File: src/rtl/trace_packer_pkg.sv
// trace_packer_pkg: shared constants, header helpers and FSM state type for
// the trace packer. When TRACE_PACKER_TIMESTAMP_EN is defined the state type
// gains the TSTAMP state.
package trace_packer_pkg;

  localparam logic [7:0] SYNC_BYTE   = 8'hA5;
  localparam int         HDR_SYNC_LSB = 24;
  localparam int         HDR_LEN_LSB  = 16;
  localparam int         HDR_OVF_BIT  = 15;
  localparam int         SEQ_BITS     = 15;

  // Number of 32-bit words needed to carry 'bits' bits.
  function automatic int words_for_bits(input int bits);
    return (bits + 31) / 32;
  endfunction

  // Header layout: sync byte, word count, overflow flag, sequence number.
  function automatic logic [31:0] make_header(input logic [7:0]          len,
                                              input logic                ovf,
                                              input logic [SEQ_BITS-1:0] seq);
    logic [31:0] hdr;
    hdr = '0;
    hdr[HDR_SYNC_LSB +: 8]     = SYNC_BYTE;
    hdr[HDR_LEN_LSB +: 8]      = len;
    hdr[HDR_OVF_BIT]           = ovf;
    hdr[SEQ_BITS-1:0]          = seq;
    return hdr;
  endfunction

  typedef enum logic [1:0] {
    ST_IDLE    = 2'd0,
    ST_HEADER  = 2'd1,
    ST_PAYLOAD = 2'd2
`ifdef TRACE_PACKER_TIMESTAMP_EN
    , ST_TSTAMP = 2'd3
`endif
  } state_t;

endpackage

File: src/rtl/record_fifo.sv
// record_fifo: first-word-fall-through FIFO of whole trace records.
//   clk, rst      : clock, asynchronous active-high reset (pointers only)
//   i_push/i_data : write one entry (ignored when full)
//   i_pop         : discard head entry (ignored when empty)
//   o_head        : current head entry, valid whenever !o_empty
//   o_full/o_empty/o_level : occupancy status
module record_fifo #(
  parameter int WIDTH = 80,
  parameter int DEPTH = 8
) (
  input  logic                     clk,
  input  logic                     rst,
  input  logic                     i_push,
  input  logic [WIDTH-1:0]         i_data,
  input  logic                     i_pop,
  output logic [WIDTH-1:0]         o_head,
  output logic                     o_full,
  output logic                     o_empty,
  output logic [$clog2(DEPTH):0]   o_level
);
  localparam int AW = $clog2(DEPTH);

  logic [WIDTH-1:0] r_mem [DEPTH];
  // One extra pointer bit distinguishes full from empty.
  logic [AW:0]      r_wr_ptr;
  logic [AW:0]      r_rd_ptr;
  logic [AW:0]      w_level;
  logic             w_do_push;
  logic             w_do_pop;

  assign w_level   = r_wr_ptr - r_rd_ptr;
  assign o_level   = w_level;
  assign o_full    = (w_level == (AW+1)'(DEPTH));
  assign o_empty   = (w_level == '0);
  assign o_head    = r_mem[r_rd_ptr[AW-1:0]];
  assign w_do_push = i_push && !o_full;
  assign w_do_pop  = i_pop && !o_empty;

  always_ff @(posedge clk) begin
    if (w_do_push) begin
      r_mem[r_wr_ptr[AW-1:0]] <= i_data;
    end
  end

  always_ff @(posedge clk or posedge rst) begin
    if (rst) begin
      r_wr_ptr <= '0;
      r_rd_ptr <= '0;
    end else begin
      if (w_do_push) r_wr_ptr <= r_wr_ptr + 1'b1;
      if (w_do_pop)  r_rd_ptr <= r_rd_ptr + 1'b1;
    end
  end

endmodule

File: src/rtl/trace_packer.sv
// trace_packer: captures trace records into a FIFO and serialises each as a
// header word plus 32-bit payload words (LSW first) on a valid/ready stream.
// Never stalls the producer; records arriving while full are dropped/counted.
//   clk, rst       : clock, asynchronous active-high reset
//   counter        : free-running cycle count (timestamp source)
//   wb_data_ready  : capture strobe for wb_data_i
//   m_data/m_valid/m_ready/m_last : output word stream
//   drop_count     : saturating count of dropped records
//   fifo_level     : records queued (excluding the one being sent)
//   busy           : FIFO non-empty or a record in flight
// Optional: define TRACE_PACKER_TIMESTAMP_EN to store the capture-time counter
// with each record and emit it as one word after the header.
module trace_packer
  import trace_packer_pkg::*;
#(
  parameter int  FIFO_DEPTH   = 8,
  parameter type trace_format = logic [79:0]
) (
  input  logic                          clk,
  input  logic                          rst,
  input  logic [31:0]                   counter,
  input  logic                          wb_data_ready,
  input  trace_format                   wb_data_i,
  output logic [31:0]                   m_data,
  output logic                          m_valid,
  input  logic                          m_ready,
  output logic                          m_last,
  output logic [15:0]                   drop_count,
  output logic [$clog2(FIFO_DEPTH):0]   fifo_level,
  output logic                          busy
);
  localparam int REC_BITS = $bits(trace_format);
  localparam int N_WORDS  = words_for_bits(REC_BITS);
  localparam logic [7:0] LAST_IDX = 8'(N_WORDS - 1);
`ifdef TRACE_PACKER_TIMESTAMP_EN
  localparam int ENTRY_BITS = REC_BITS + 32;
  localparam int HDR_LEN    = N_WORDS + 1;
`else
  localparam int ENTRY_BITS = REC_BITS;
  localparam int HDR_LEN    = N_WORDS;
`endif

  logic [REC_BITS-1:0]   w_rec;
  logic [ENTRY_BITS-1:0] w_entry;
  logic [ENTRY_BITS-1:0] w_head;
  logic                  w_full;
  logic                  w_empty;
  logic                  w_push;
  logic                  w_drop;
  logic                  w_pop;
  logic [N_WORDS*32-1:0] w_pad;
  logic [31:0]           w_next_word;

  state_t                r_state, state_next;
  logic [31:0]           r_m_data, m_data_next;
  logic                  r_m_valid, m_valid_next;
  logic                  r_m_last, m_last_next;
  logic [SEQ_BITS-1:0]   r_seq, seq_next;
  logic                  r_ovf, ovf_next;
  logic [ENTRY_BITS-1:0] r_hold, hold_next;
  logic [7:0]            r_idx, idx_next;
  logic [15:0]           r_drop_count;

  assign w_rec = wb_data_i;
`ifdef TRACE_PACKER_TIMESTAMP_EN
  assign w_entry = {counter, w_rec};
`else
  logic w_unused_counter;
  assign w_unused_counter = ^counter;
  assign w_entry = w_rec;
`endif

  // Full is the pre-edge state, so a same-edge pop never rescues a push.
  assign w_push = wb_data_ready && !w_full;
  assign w_drop = wb_data_ready && w_full;

  record_fifo #(.WIDTH(ENTRY_BITS), .DEPTH(FIFO_DEPTH)) u_fifo (
    .clk     (clk),
    .rst     (rst),
    .i_push  (w_push),
    .i_data  (w_entry),
    .i_pop   (w_pop),
    .o_head  (w_head),
    .o_full  (w_full),
    .o_empty (w_empty),
    .o_level (fifo_level)
  );

  // Zero-extend the record so the last payload word is padded with zeros.
  assign w_pad       = (N_WORDS*32)'(r_hold[REC_BITS-1:0]);
  assign w_next_word = w_pad[32*(int'(r_idx) + 1) +: 32];

  always_comb begin
    state_next   = r_state;
    m_data_next  = r_m_data;
    m_valid_next = r_m_valid;
    m_last_next  = r_m_last;
    seq_next     = r_seq;
    ovf_next     = r_ovf;
    hold_next    = r_hold;
    idx_next     = r_idx;
    w_pop        = 1'b0;
    unique case (r_state)
      ST_IDLE: begin
        if (!w_empty) w_pop = 1'b1;
      end
      ST_HEADER: begin
        if (m_ready) begin
          seq_next = r_seq + 1'b1;
`ifdef TRACE_PACKER_TIMESTAMP_EN
          m_data_next = r_hold[ENTRY_BITS-1 -: 32];
          state_next  = ST_TSTAMP;
`else
          m_data_next = w_pad[31:0];
          m_last_next = (LAST_IDX == 8'd0);
          idx_next    = 8'd0;
          state_next  = ST_PAYLOAD;
`endif
        end
      end
`ifdef TRACE_PACKER_TIMESTAMP_EN
      ST_TSTAMP: begin
        if (m_ready) begin
          m_data_next = w_pad[31:0];
          m_last_next = (LAST_IDX == 8'd0);
          idx_next    = 8'd0;
          state_next  = ST_PAYLOAD;
        end
      end
`endif
      ST_PAYLOAD: begin
        if (m_ready) begin
          if (r_idx == LAST_IDX) begin
            if (!w_empty) begin
              w_pop = 1'b1;
            end else begin
              m_valid_next = 1'b0;
              m_last_next  = 1'b0;
              state_next   = ST_IDLE;
            end
          end else begin
            idx_next    = r_idx + 8'd1;
            m_data_next = w_next_word;
            m_last_next = (r_idx + 8'd1 == LAST_IDX);
          end
        end
      end
      default: state_next = ST_IDLE;
    endcase

    // Starting a record: latch the head and present its header at once.
    if (w_pop) begin
      hold_next    = w_head;
      m_data_next  = make_header(8'(HDR_LEN), r_ovf, r_seq);
      m_valid_next = 1'b1;
      m_last_next  = 1'b0;
      ovf_next     = 1'b0;
      state_next   = ST_HEADER;
    end
    // A drop on the same edge re-arms the flag for the following header.
    if (w_drop) ovf_next = 1'b1;
  end

  always_ff @(posedge clk or posedge rst) begin
    if (rst) begin
      r_state      <= ST_IDLE;
      r_m_data     <= '0;
      r_m_valid    <= 1'b0;
      r_m_last     <= 1'b0;
      r_seq        <= '0;
      r_ovf        <= 1'b0;
      r_hold       <= '0;
      r_idx        <= '0;
      r_drop_count <= '0;
    end else begin
      r_state   <= state_next;
      r_m_data  <= m_data_next;
      r_m_valid <= m_valid_next;
      r_m_last  <= m_last_next;
      r_seq     <= seq_next;
      r_ovf     <= ovf_next;
      r_hold    <= hold_next;
      r_idx     <= idx_next;
      if (w_drop && r_drop_count != 16'hFFFF) r_drop_count <= r_drop_count + 16'd1;
    end
  end

  assign m_data     = r_m_data;
  assign m_valid    = r_m_valid;
  assign m_last     = r_m_last;
  assign drop_count = r_drop_count;
  assign busy       = !w_empty || (r_state != ST_IDLE);

endmodule

File: config.mk
export PLATFORM = asap7
export DESIGN_NAME = trace_packer
export DESIGN_NICKNAME = d
export VERILOG_FILES = /design/src/rtl/trace_packer_pkg.sv /design/src/rtl/record_fifo.sv /design/src/rtl/trace_packer.sv
export SDC_FILE = /design/constraint.sdc
export NUM_CORES = 1
export LEC_CHECK = 0
export BUFFER_PORTS_ARGS = -buffer_cell BUFx2_ASAP7_75t_R
export CAP_MARGIN = 20
export CORE_MARGIN = 3
export CORE_UTILIZATION = 56
export CORNER = TC
export CTS_CLUSTER_DIAMETER = 8
export DETAILED_ROUTE_END_ITERATION = 8
export PLACE_DENSITY = 0.82
export SYNTH_ARGS = -nofsm -noshare
export SYNTH_HDL_FRONTEND = slang
export SYNTH_SLANG_ARGS = --single-unit
export TNS_END_PERCENT = 100
File: constraint.sdc
# times in ps, capacitances in fF
create_clock -name clk -period 470 [get_ports clk]
set_input_delay 47 -clock clk [delete_from_list [all_inputs] [get_ports clk]]
set_output_delay 47 -clock clk [all_outputs]
set_load 1 [all_outputs]
==> out/results.ini, run 1 <==
[synth]
yosysUniqueCellTypes = 40
synth_top_cell_area_share = 0.335
synth_area_leaders = DFFHQNx1 34%, DFFASRHQNx1 11%, AO21x1 11%
netlist_area_um2 = 557
synth_top_cell_by_area = DFFHQNx1
synthArstFlopShare = 0.204
syn_inst = 4561
synth_area_per_cell_um2 = 0.122
ys_ff_latch = 804
ys.warnings.count = 1
synth_ff_type = DFFHQNx1
ys_seq_area_frac = 0.447

[layout]
antenna_cells = 0
drive_above_1_share = 0.215
nFillCells = 4830
area_delta_synth_final_pct = 8.13
final_util = 0.616
multi_input_area_um2 = 245
final_area_um2 = 602
register_area_um2 = 249
nets = 4934

[clock_network]
cts.htree.levels = 2
cts_root_buffer = BUFx8
cts_buffers = 46
clk_pin_slew_ps = 22
cts_tree = built
clockBufferDepth = 3
insertion_delay_ps = 105
cts_sinks = 804

[placement]
io_buffer_count = 138
place_congestion = 0.577
hpwl_mm = 7.69
dpl_cell_area_um2 = 564

[die]
initial_core_util = 0.570
io_pins = 171
fp.dieH_um = 37.5
chipWidth_um = 37.5
die_area_um2 = 1410
core_region_area_um2 = 978
fp-row-count = 115

[timing]
finalHoldViolations = 0
skew_ps = 12.0
worst_pin_slew_ps = 310
slew_headroom = 0.0311
final-setup-viol-count = 0
min_period_over_period = 0.995
period_minus_slack_ps = 468
rsz0062_at_grt = true
fmax_mhz = 2140
slew_violations = 0

[pwr]
peakVddDrop_mv = 9.27
power.share.switching = 0.370
p_comb_frac = 0.488
switchingPower_mw = 4.18
leakagePower_nw = 485
clockPowerShare = 0.139
power_density_nw_per_um2 = 18800
sequentialPowerShare = 0.373
internal_power_mw = 7.11

[setup_path]
crit_top_cell = BUFx3
worst-path-buf-inv = 4
crit_required_ps = 561
start_kind = register
cp_cell_sequence = INVx1 > NAND2x1 > FAx1 > XNOR2x1 > XNOR2x2 > OR2x6 > BUFx3 > OA31x2 > BUFx3 > BUFx6f > AND3x1 > AO21x1
critPathTopFamily = buffers and inverters
endpoint_kind = register
crit_type = reg2reg
slowest_stage = DFFASRHQNx1
slowest_delay_ps = 63
arrival_ps = 558
path_max_fanout = 53

[routing]
wl_per_cell_um = 2.73
ant_nets = 0
wl_mm = 14.1
vias = 42100
first_iter_violations = 1206
first_pass_iters = 4
drc = 0
via_per_inst = 8.19

[global_routing]
grt_max_degree = 183
grtUsageTotal = 0.115
grt_pass1_wl_mm = 20.7
grt_pass1_vias = 36100
gr-total-overflow = 0

[flow_run]
drv_cap = 0

[outcome]
outcome = complete, no violations

[worst_hold_path]
hold_path_class = in2reg

placed cells by master (no fill, tap or decap), types with 12 or more instances in the layout:
cell type	n
OAI21x1	12
TIEHIx1	164
BUFx2	340
BUFx6f	26
BUFx16f	43
NAND2x1	357
XNOR2x2	30
OR3x1	252
DFFHQNx1	640
DFFASRHQNx1	164
AND2x2	13
OA21x2	114
AND3x1	648
INVx1	804
AO21x1	676
BUFx10	17
AND4x1	22
AO221x1	17
BUFx3	46
OA211x2	339
through the flow:
stage,setup TNS [ps],hold WS (ps),power [mW],cells,setup slack (ps)
after floorplan,0,56.0,8.84,4724,26.5
after CTS,0,0.00576,11.2,5130,1.92
after global routing,-4.48,0.144,11.6,5141,-3.28
after global placement,0,59.1,9.54,4850,21.5
after detailed placement,0,60.0,9.60,4850,18.5
final,0,3.33,11.3,5141,2.43
worst register-to-register path, stage delays in order (launching register included):
cell	delay [ps]
DFFASRHQNx1	63
INVx1	19
NAND2x1	15
FAx1	32
XNOR2x1	29
XNOR2x2	43
OR2x6	29
BUFx3	19
OA31x2	39
BUFx3	42
BUFx6f	36
AND3x1	65
AO21x1	22
cell usage after synthesis, types with 7 or more instances:
cell,count
OR2x2,7
BUFx3,16
BUFx2,356
OAI21x1,12
AO21x1,677
NOR2x1,10
DFFASRHQNx1,164
OA21x2,114
OA211x2,339
AND4x1,22
DFFHQNx1,640
OAI22x1,10
AND3x1,648
INVx1,805
OR3x1,252
XNOR2x2,30
AOI21x1,10
OR4x1,7
AO221x1,17
NAND2x1,359
AND2x2,13
layer usage:
layer	routed length, um	part of all wire	track usage	vias to the layer above
M5	334	0.024	0.0172	0
M7	0	0	0	-
M3	6810	0.48	0.236	3817
M6	0	0	0	0
M1	-	-	-	15500
M2	4440	0.32	0.270	22500
M4	2470	0.18	0.0328	259
repair_timing:
item	in CTS	in global routing
setup endpoints to repair	1	8
endpoints found under the hold margin	716	12
setup buffers	3	2
pin swaps	2	6
hold buffers	193	5
resized for setup	2	4
cloned	0	1
cells by family (layout without fill, tap and decap cells):
kind of cell	after synthesis	count (layout)	synth area share
AND/OR/NAND/NOR	1330	1330	0.211
AO/OA/AOI/OAI	1205	1205	0.218
XOR/XNOR	35	35	0.0101
other	1	164	0.0000786
flip-flops	804	804	0.447
buffers and inverters	1185	1314	0.114
adder cells (fa/ha/maj)	1	1	0.000367
sequential cells by signal, indices dropped and copies added, names as in the netlist, 2 cells and up:
signal	count
drop_count	16
m_data	32
r_hold	80
r_idx	8
r_seq	15
r_state	2
u_fifo.r_mem	640
u_fifo.r_rd_ptr	4
u_fifo.r_wr_ptr	4
worst paths after layout:
kind                               startpoint                   to  slack (ps)  cells after the start
min                             wb_data_i[74]  u_fifo.r_mem[7][74]           3                      4
max in group asynchronous                 rst            r_hold[0]         313                      6
min reg2reg                        m_data[17]           m_data[17]          59                      1
max reg2reg                u_fifo.r_rd_ptr[0]  u_fifo.r_mem[2][67]           2                     12
min in group asynchronous                 rst           r_hold[14]           8                      5
max                        u_fifo.r_rd_ptr[0]  u_fifo.r_mem[2][67]           2                     12
final cells by class:
cell class,count,area share
well taps,288,0.0140
clock inverters,16,0.00523
multi-input cells,2571,0.407
flip-flops and latches,804,0.413
clock buffers,68,0.0295
repair buffers,422,0.0606
inverters,808,0.0589
tie cells,164,0.0119
power by group through the flow:
stage          Clock (mW)  Sequential [mW]  Combinational, mW
3_5_place_dp            0             4.28               5.32
6_report             1.57             4.21               5.51
3_3_place_gp            0             4.27               5.26
5_1_grt              1.62             4.26               5.71
4_1_cts              1.56             4.21               5.39
2_1_floorplan           0             4.21               4.64
Note: power is estimated with default switching activity, not from simulation.
==> inputs of run 2 (changes only) <==
--- a/config.mk
+++ b/config.mk
@@ -15,2 +15,3 @@
 export PLACE_DENSITY = 0.82
+export RECOVER_POWER = 100
 export SYNTH_ARGS = -nofsm -noshare
==> constraint.sdc (replaced) <==
# times in ps, capacitances in fF
create_clock -name clk -period 470 [get_ports clk]
set_input_delay 94 -clock clk [delete_from_list [all_inputs] [get_ports clk]]
set_output_delay 94 -clock clk [all_outputs]
set_load 1 [all_outputs]
==> run 2 against run 1 <==
- the flow now finishes with violations (max-capacitance violations, max-slew violations, negative setup slack)
- global-route usage is 0.15 points lower
- design area is 2.9% lower
- hold slack better by 29 ps
- core utilization is 1.8 points lower
- largest power group unchanged
==> out/results.ini, run 2 (synthesized netlist as in run 1, its figures left out) <==
[layout]
antenna_cells = 0  ; unchanged
mostFrequentLayoutCells = 803 x INVx1, 676 x AO21x1, 648 x AND3x1, 640 x DFFHQNx1, 359 x NAND2x1
area_delta_synth_final_pct = 5.04
layout.cells.non_filler = 4950  ; -3.7%
nets = 4744  ; -3.9%
final_common_cell = INVx1
largest_reg_flops = 640  ; unchanged
drive_above_1_share = 0.183  ; -0.0324

[setup_path]
r2r_end = u_fifo.r_mem[0][37]
endpoint_kind = register
arrival_ps = 593  ; +35 ps
reg2regPathDepth = 11  ; -1
r2r_slack_ps = -41  ; -43 ps
start_kind = register
crit_type = reg2reg
slowest_delay_ps = 60  ; -3 ps
crit_top_cell = BUFx3
slowest_stage = DFFASRHQNx1
reg2reg_from = u_fifo.r_rd_ptr[0]
crit_required_ps = 552  ; -8 ps
path_max_fanout = 79  ; +49%
cp_cell_sequence = BUFx3 > BUFx3 > XNOR2x2 > NAND2x1 > OR2x6 > BUFx3 > OA31x2 > BUFx2 > BUFx4f > AND3x1 > AO21x1

[placement]
pre_cts_ws_ps = 14.9  ; -3.62 ps
io_buffer_count = 138  ; unchanged
hpwl_mm = 7.67  ; -0.20%
place_inst = 4855  ; +0.10%
place_congestion = 0.579  ; +0.38%

[die]
fp.dieH_um = 37.5  ; unchanged
die_area_um2 = 1410  ; unchanged
fp-row-count = 115  ; unchanged
chipWidth_um = 37.5  ; unchanged
io_pins = 171  ; unchanged
initial_core_util = 0.570  ; unchanged
core_region_area_um2 = 978  ; unchanged

[timing]
setup_ws_ps = -40.7  ; -43.1 ps
worst_pin_slew_ps = 625  ; +315 ps
slew_headroom = -0.953  ; -0.984
final-setup-viol-count = 332  ; +332
period_minus_slack_ps = 511  ; +43.1 ps
fmax_mhz = 1960  ; -8.4%
rsz0062_at_grt = true
worst_hold_slack_ps = 32.2  ; +28.9 ps
finalHoldViolations = 0  ; unchanged
fin_setup_tns_ps = -5027  ; -5027 ps
min_period_over_period = 1.09  ; +0.0917
slew_violations = 272  ; +272
skew_ps = 10.7  ; -1.28 ps

[routing]
wl_mm = 13.9  ; -1.2%
first_pass_iters = 5  ; +1
first_iter_violations = 1182  ; -2.0%
via_per_inst = 8.32  ; +1.6%
drc = 0  ; unchanged
ant_nets = 0  ; unchanged
vias = 41200  ; -2.2%
wl_per_cell_um = 2.81  ; +2.6%

[worst_hold_path]
worstHoldStart = wb_data_i[48]
min_to = u_fifo.r_mem[7][48]
holdPathStages = 3  ; -1
hold_path_class = in2reg

[global_routing]
grtUsageTotal = 0.113  ; -0.00149
grt_pass1_wl_mm = 20.3  ; -1.5%
grt_max_degree = 204  ; +11%
grt_pass1_vias = 35300  ; -2.1%
gr-total-overflow = 0  ; unchanged

[outcome]
outcome = finished, violations left
violations = max-capacitance violations, max-slew violations, negative setup slack

[clock_network]
cts_sinks = 804  ; unchanged
cts_buffers = 45  ; -2.2%
clockBufferDepth = 3  ; unchanged
cts_root_buffer = BUFx8
clk_pin_slew_ps = 20  ; -2 ps
insertion_delay_ps = 104  ; about the same
cts.htree.levels = 2  ; unchanged
cts_tree = built

[pwr]
peakVddDrop_mv = 11.8  ; +27%
power_density_nw_per_um2 = 19100  ; +2.1%
leakagePower_nw = 468  ; -3.7%
fin_total_pwr_mw = 11.2  ; -0.83%

[flow_run]
drv_cap = 1  ; +1

==> run 2: cell types whose count changed in the layout (fill, tap and decap cells not counted), sizes merged <==
cell,change
BUF,-194
INV,+7
CKINVDC,-4
==> run 2: worst max-delay path, delay by kind of cell, from the launching register on <==
kind                      cells  cell delay, ps
AOI/OAI and AO/OA             2              56
DFF                           1              60
buffers and inverters         5             164
and+or+nand+nor               3             107
xor gates and xnor gates      1              42
==> run 2: per-stage QoR <==
step | instance area, um2 | util
after floorplan | 564 | -
after global placement | 565 | 0.578
after detailed placement | 565 | 0.578
after CTS | 585 | 0.599
after global routing | 585 | 0.598
final | 585 | 0.598
==> run 2: report_power, final <==
part	internal (mW)	switching [mW]	total (mW)	leakage, nW
sequential	3.71	0.510	4.22	175
combinational	2.57	2.89	5.46	264
clock	0.769	0.749	1.52	28.5
==> run 2: worst max-delay path by stage <==
| stage | end | slack (ps) | from |
|---|---|---|---|
| 5_1_grt | busy | -37 | u_fifo.r_rd_ptr[0] |
| 6_report | u_fifo.r_mem[0][37] | -41 | u_fifo.r_rd_ptr[0] |
| 4_1_cts | busy | -32 | u_fifo.r_rd_ptr[0] |
| 3_3_place_gp | u_fifo.r_mem[5][37] | 19 | u_fifo.r_wr_ptr[1] |
| 3_5_place_dp | u_fifo.r_mem[5][37] | 15 | u_fifo.r_wr_ptr[1] |
| 2_1_floorplan | u_fifo.r_mem[7][0] | 26 | u_fifo.r_rd_ptr[0] |
==> run 2: final cells by class <==
cell class	count	area (um2)
clock inverter	19	2.46
timing repair buffer	233	21.2
clock buffer	63	16.7
sequential	804	249
multi-input combinational	2571	245
tap	288	8.40
fill	4860	393
inverter	808	35.4
tie	164	7.17
==> run 2: repair_timing <==
| action | in CTS | in global routing |
|---|---|---|
| hold buffers | 0 | 1 |
| resized for setup | 6 | 1 |
| pin swaps | 3 | 5 |
| setup endpoints to repair | 2 | 33 |
| endpoints found under the hold margin | 0 | 2 |
| setup buffers | 7 | 1 |
| cloned | 2 | 0 |
==> run 2: layer usage <==
layer / track usage / wire [um]
M2: 0.266 / 4350
M6: 0 / 9
M5: 0.0229 / 429
M4: 0.0293 / 2410
M7: 0 / 0
M3: 0.230 / 6690
==> inputs of run 3 (changes only) <==
Settings changed: CORE_UTILIZATION 56 to 57, PLACE_DENSITY 0.82 to 0.81.
Clock period 470 ps to 530 ps, I/O delays scaled along.
==> run 3 against run 2 <==
- the flow finishes with violations (max-capacitance violations, max-slew violations)
- combinational power down 12%
- non-clock buffer count is 17 lower
- routed wire length is 1.8% lower
- die area is 1.5% lower
- sequential share of layout area about the same
- clock skew grew 2.8 ps
- clock-buffer cell count unchanged
- via count down 1.4%
- design area about the same
- hold slack improved by 11 ps
- critical path depth is 1 lower
- first-iteration DRC count up 15%
- highest routed layer is now M7
==> out/results.ini, run 3 (synthesized netlist as in run 1, its figures left out) <==
[timing]
rsz0062_at_grt = false
finalHoldViolations = 0  ; unchanged
worst_pin_slew_ps = 614  ; -11.2 ps
fmax_mhz = 1920  ; -1.8%
skew_ps = 13.5  ; +2.80 ps
setup_ws_ps = 10.0  ; +50.7 ps
period_minus_slack_ps = 520  ; +9.29 ps
fin_setup_tns_ps = 0  ; +5027 ps
final-setup-viol-count = 0  ; -100%
min_period_over_period = 0.981  ; -0.105
slew_violations = 124  ; -54%
slew_headroom = -0.918  ; +0.0349
worst_hold_slack_ps = 43.5  ; +11.3 ps

[setup_path]
r2r_slack_ps = 10  ; +51 ps
r2r_end = u_fifo.r_mem[3][40]
crit_required_ps = 613  ; +60 ps
slowest_delay_ps = 72  ; +12 ps
cp_cell_sequence = BUFx3 > BUFx16f > XNOR2x2 > NAND2x1 > OR2x2 > BUFx2 > OA31x2 > BUFx3 > AND3x1 > AO21x1
endpoint = u_fifo.r_mem[3][40]
reg2reg_from = u_fifo.r_rd_ptr[0]
path_max_fanout = 100  ; +27%
endpoint_kind = register
arrival_ps = 603  ; +9 ps
crit_start = u_fifo.r_rd_ptr[0]
start_kind = register
slowest_stage = BUFx3
reg2regPathDepth = 10  ; -1
crit_top_cell = BUFx3
crit_type = reg2reg

[layout]
register_area_um2 = 249  ; unchanged
nFillCells = 4857  ; -0.062%
antenna_cells = 0  ; unchanged
final_util = 0.609  ; +0.0108
mostFrequentLayoutCells = 802 x INVx1, 676 x AO21x1, 648 x AND3x1, 640 x DFFHQNx1, 359 x NAND2x1
largest_reg_flops = 640  ; unchanged
drive_above_1_share = 0.181  ; -0.00193
final_common_cell = INVx1
nets = 4730  ; -0.30%
multi_input_area_um2 = 245  ; about the same
area_delta_synth_final_pct = 5.10  ; about the same

[placement]
hpwl_mm = 7.46  ; -2.7%
io_buffer_count = 138  ; unchanged
pre_cts_ws_ps = 61.1  ; +46.3 ps
place_congestion = 0.563  ; -2.8%

[worst_hold_path]
hold_path_class = in2reg
worstHoldStart = wb_data_i[44]
holdPathStages = 3  ; unchanged

[outcome]
violations = max-capacitance violations, max-slew violations
outcome = finished, violations left

[global_routing]
gr-total-overflow = 0  ; unchanged
grt_max_degree = 162  ; -21%
grt_pass1_vias = 34900  ; -1.1%
grt_pass1_wl_mm = 20.0  ; -1.6%
grtUsageTotal = 0.112  ; -0.00105

[die]
chipWidth_um = 37.3  ; -0.74%
io_pins = 171  ; unchanged
fp.dieH_um = 37.3  ; -0.74%
fp-row-count = 114  ; -0.87%
initial_core_util = 0.579  ; +0.00997
core_region_area_um2 = 961  ; -1.7%
die_area_um2 = 1390  ; -1.5%

[routing]
wl_per_cell_um = 2.76  ; -1.6%
first_iter_violations = 1362  ; +15%
vias = 40600  ; -1.4%
ant_nets = 0  ; unchanged
first_pass_iters = 5  ; unchanged
drc = 0  ; unchanged
via_per_inst = 8.22  ; -1.1%
wl_mm = 13.6  ; -1.8%

[clock_network]
cts_root_buffer = BUFx8
insertion_delay_ps = 106  ; +2 ps
clockBufferDepth = 3  ; unchanged
cts_sinks = 804  ; unchanged
cts.htree.levels = 2  ; unchanged
clk_pin_slew_ps = 18  ; -3 ps
cts_buffers = 48  ; +6.7%
cts_tree = built

[pwr]
peakVddDrop_mv = 10.2  ; -13%
leakagePower_nw = 465  ; -0.47%
power_density_nw_per_um2 = 17000  ; -11%
fin_total_pwr_mw = 9.93  ; -11%

[flow_run]
drv_cap = 1  ; unchanged

## run 3: area by class of cell
type / instances / area share
multi-input combinational: 2571 / 0.418
sequential: 804 / 0.425
tap: 286 / 0.0143
timing repair buffer: 216 / 0.0317
inverter: 808 / 0.0606
clock buffer: 63 / 0.0298
clock inverter: 25 / 0.00825
tie: 164 / 0.0123
## run 3: power by group
part / total, mW / switching [mW] / leakage (nW) / internal, mW
clock network: 1.42 / 0.696 / 30.9 / 0.726
registers: 3.73 / 0.446 / 175 / 3.29
logic: 4.78 / 2.54 / 260 / 2.24
total: 9.93 / 3.68 / 465 / 6.25
## run 3: through the flow
| step | instance area [um2] | cells |
|---|---|---|
| global placement | 563 | 4837 |
| detailed placement | 563 | 4837 |
| global route | 585 | 4937 |
| finish | 585 | 4937 |
| floorplan | 564 | 4724 |
| CTS | 586 | 4931 |
## run 3: routing by layer
| metal | routed length, um | vias up | track usage |
|---|---|---|---|
| M1 | - | 15100 | - |
| M2 | 4340 | 21700 | 0.264 |
| M3 | 6460 | 3578 | 0.225 |
| M4 | 2330 | 263 | 0.0292 |
| M5 | 487 | 6 | 0.0258 |
| M6 | 1 | 6 | 0.0000871 |
| M7 | 16 | - | 0.000875 |
## run 3: what timing repair did
action,in CTS,in global routing
setup endpoints to repair,1,1
setup buffers,6,6
hold buffers,0,0
pin swaps,3,4
gates resized for setup,5,0
## run 3: worst min-delay path by stage
stage                                endpoint
after floorplan                        m_last
after global placement             m_data[24]
after detailed placement           m_data[24]
after CTS                           m_data[4]
after global routing      u_fifo.r_mem[7][44]
final                     u_fifo.r_mem[0][44]
## run 3: worst max-delay path: cells and delay by family, from the launching register on
| family | cells | cell delay (ps) |
|---|---|---|
| XOR/XNOR | 1 | 46 |
| AO/OA/AOI/OAI | 2 | 56 |
| buffers and inverters | 4 | 147 |
| flip-flops | 1 | 65 |
| AND/OR/NAND/NOR | 3 | 114 |
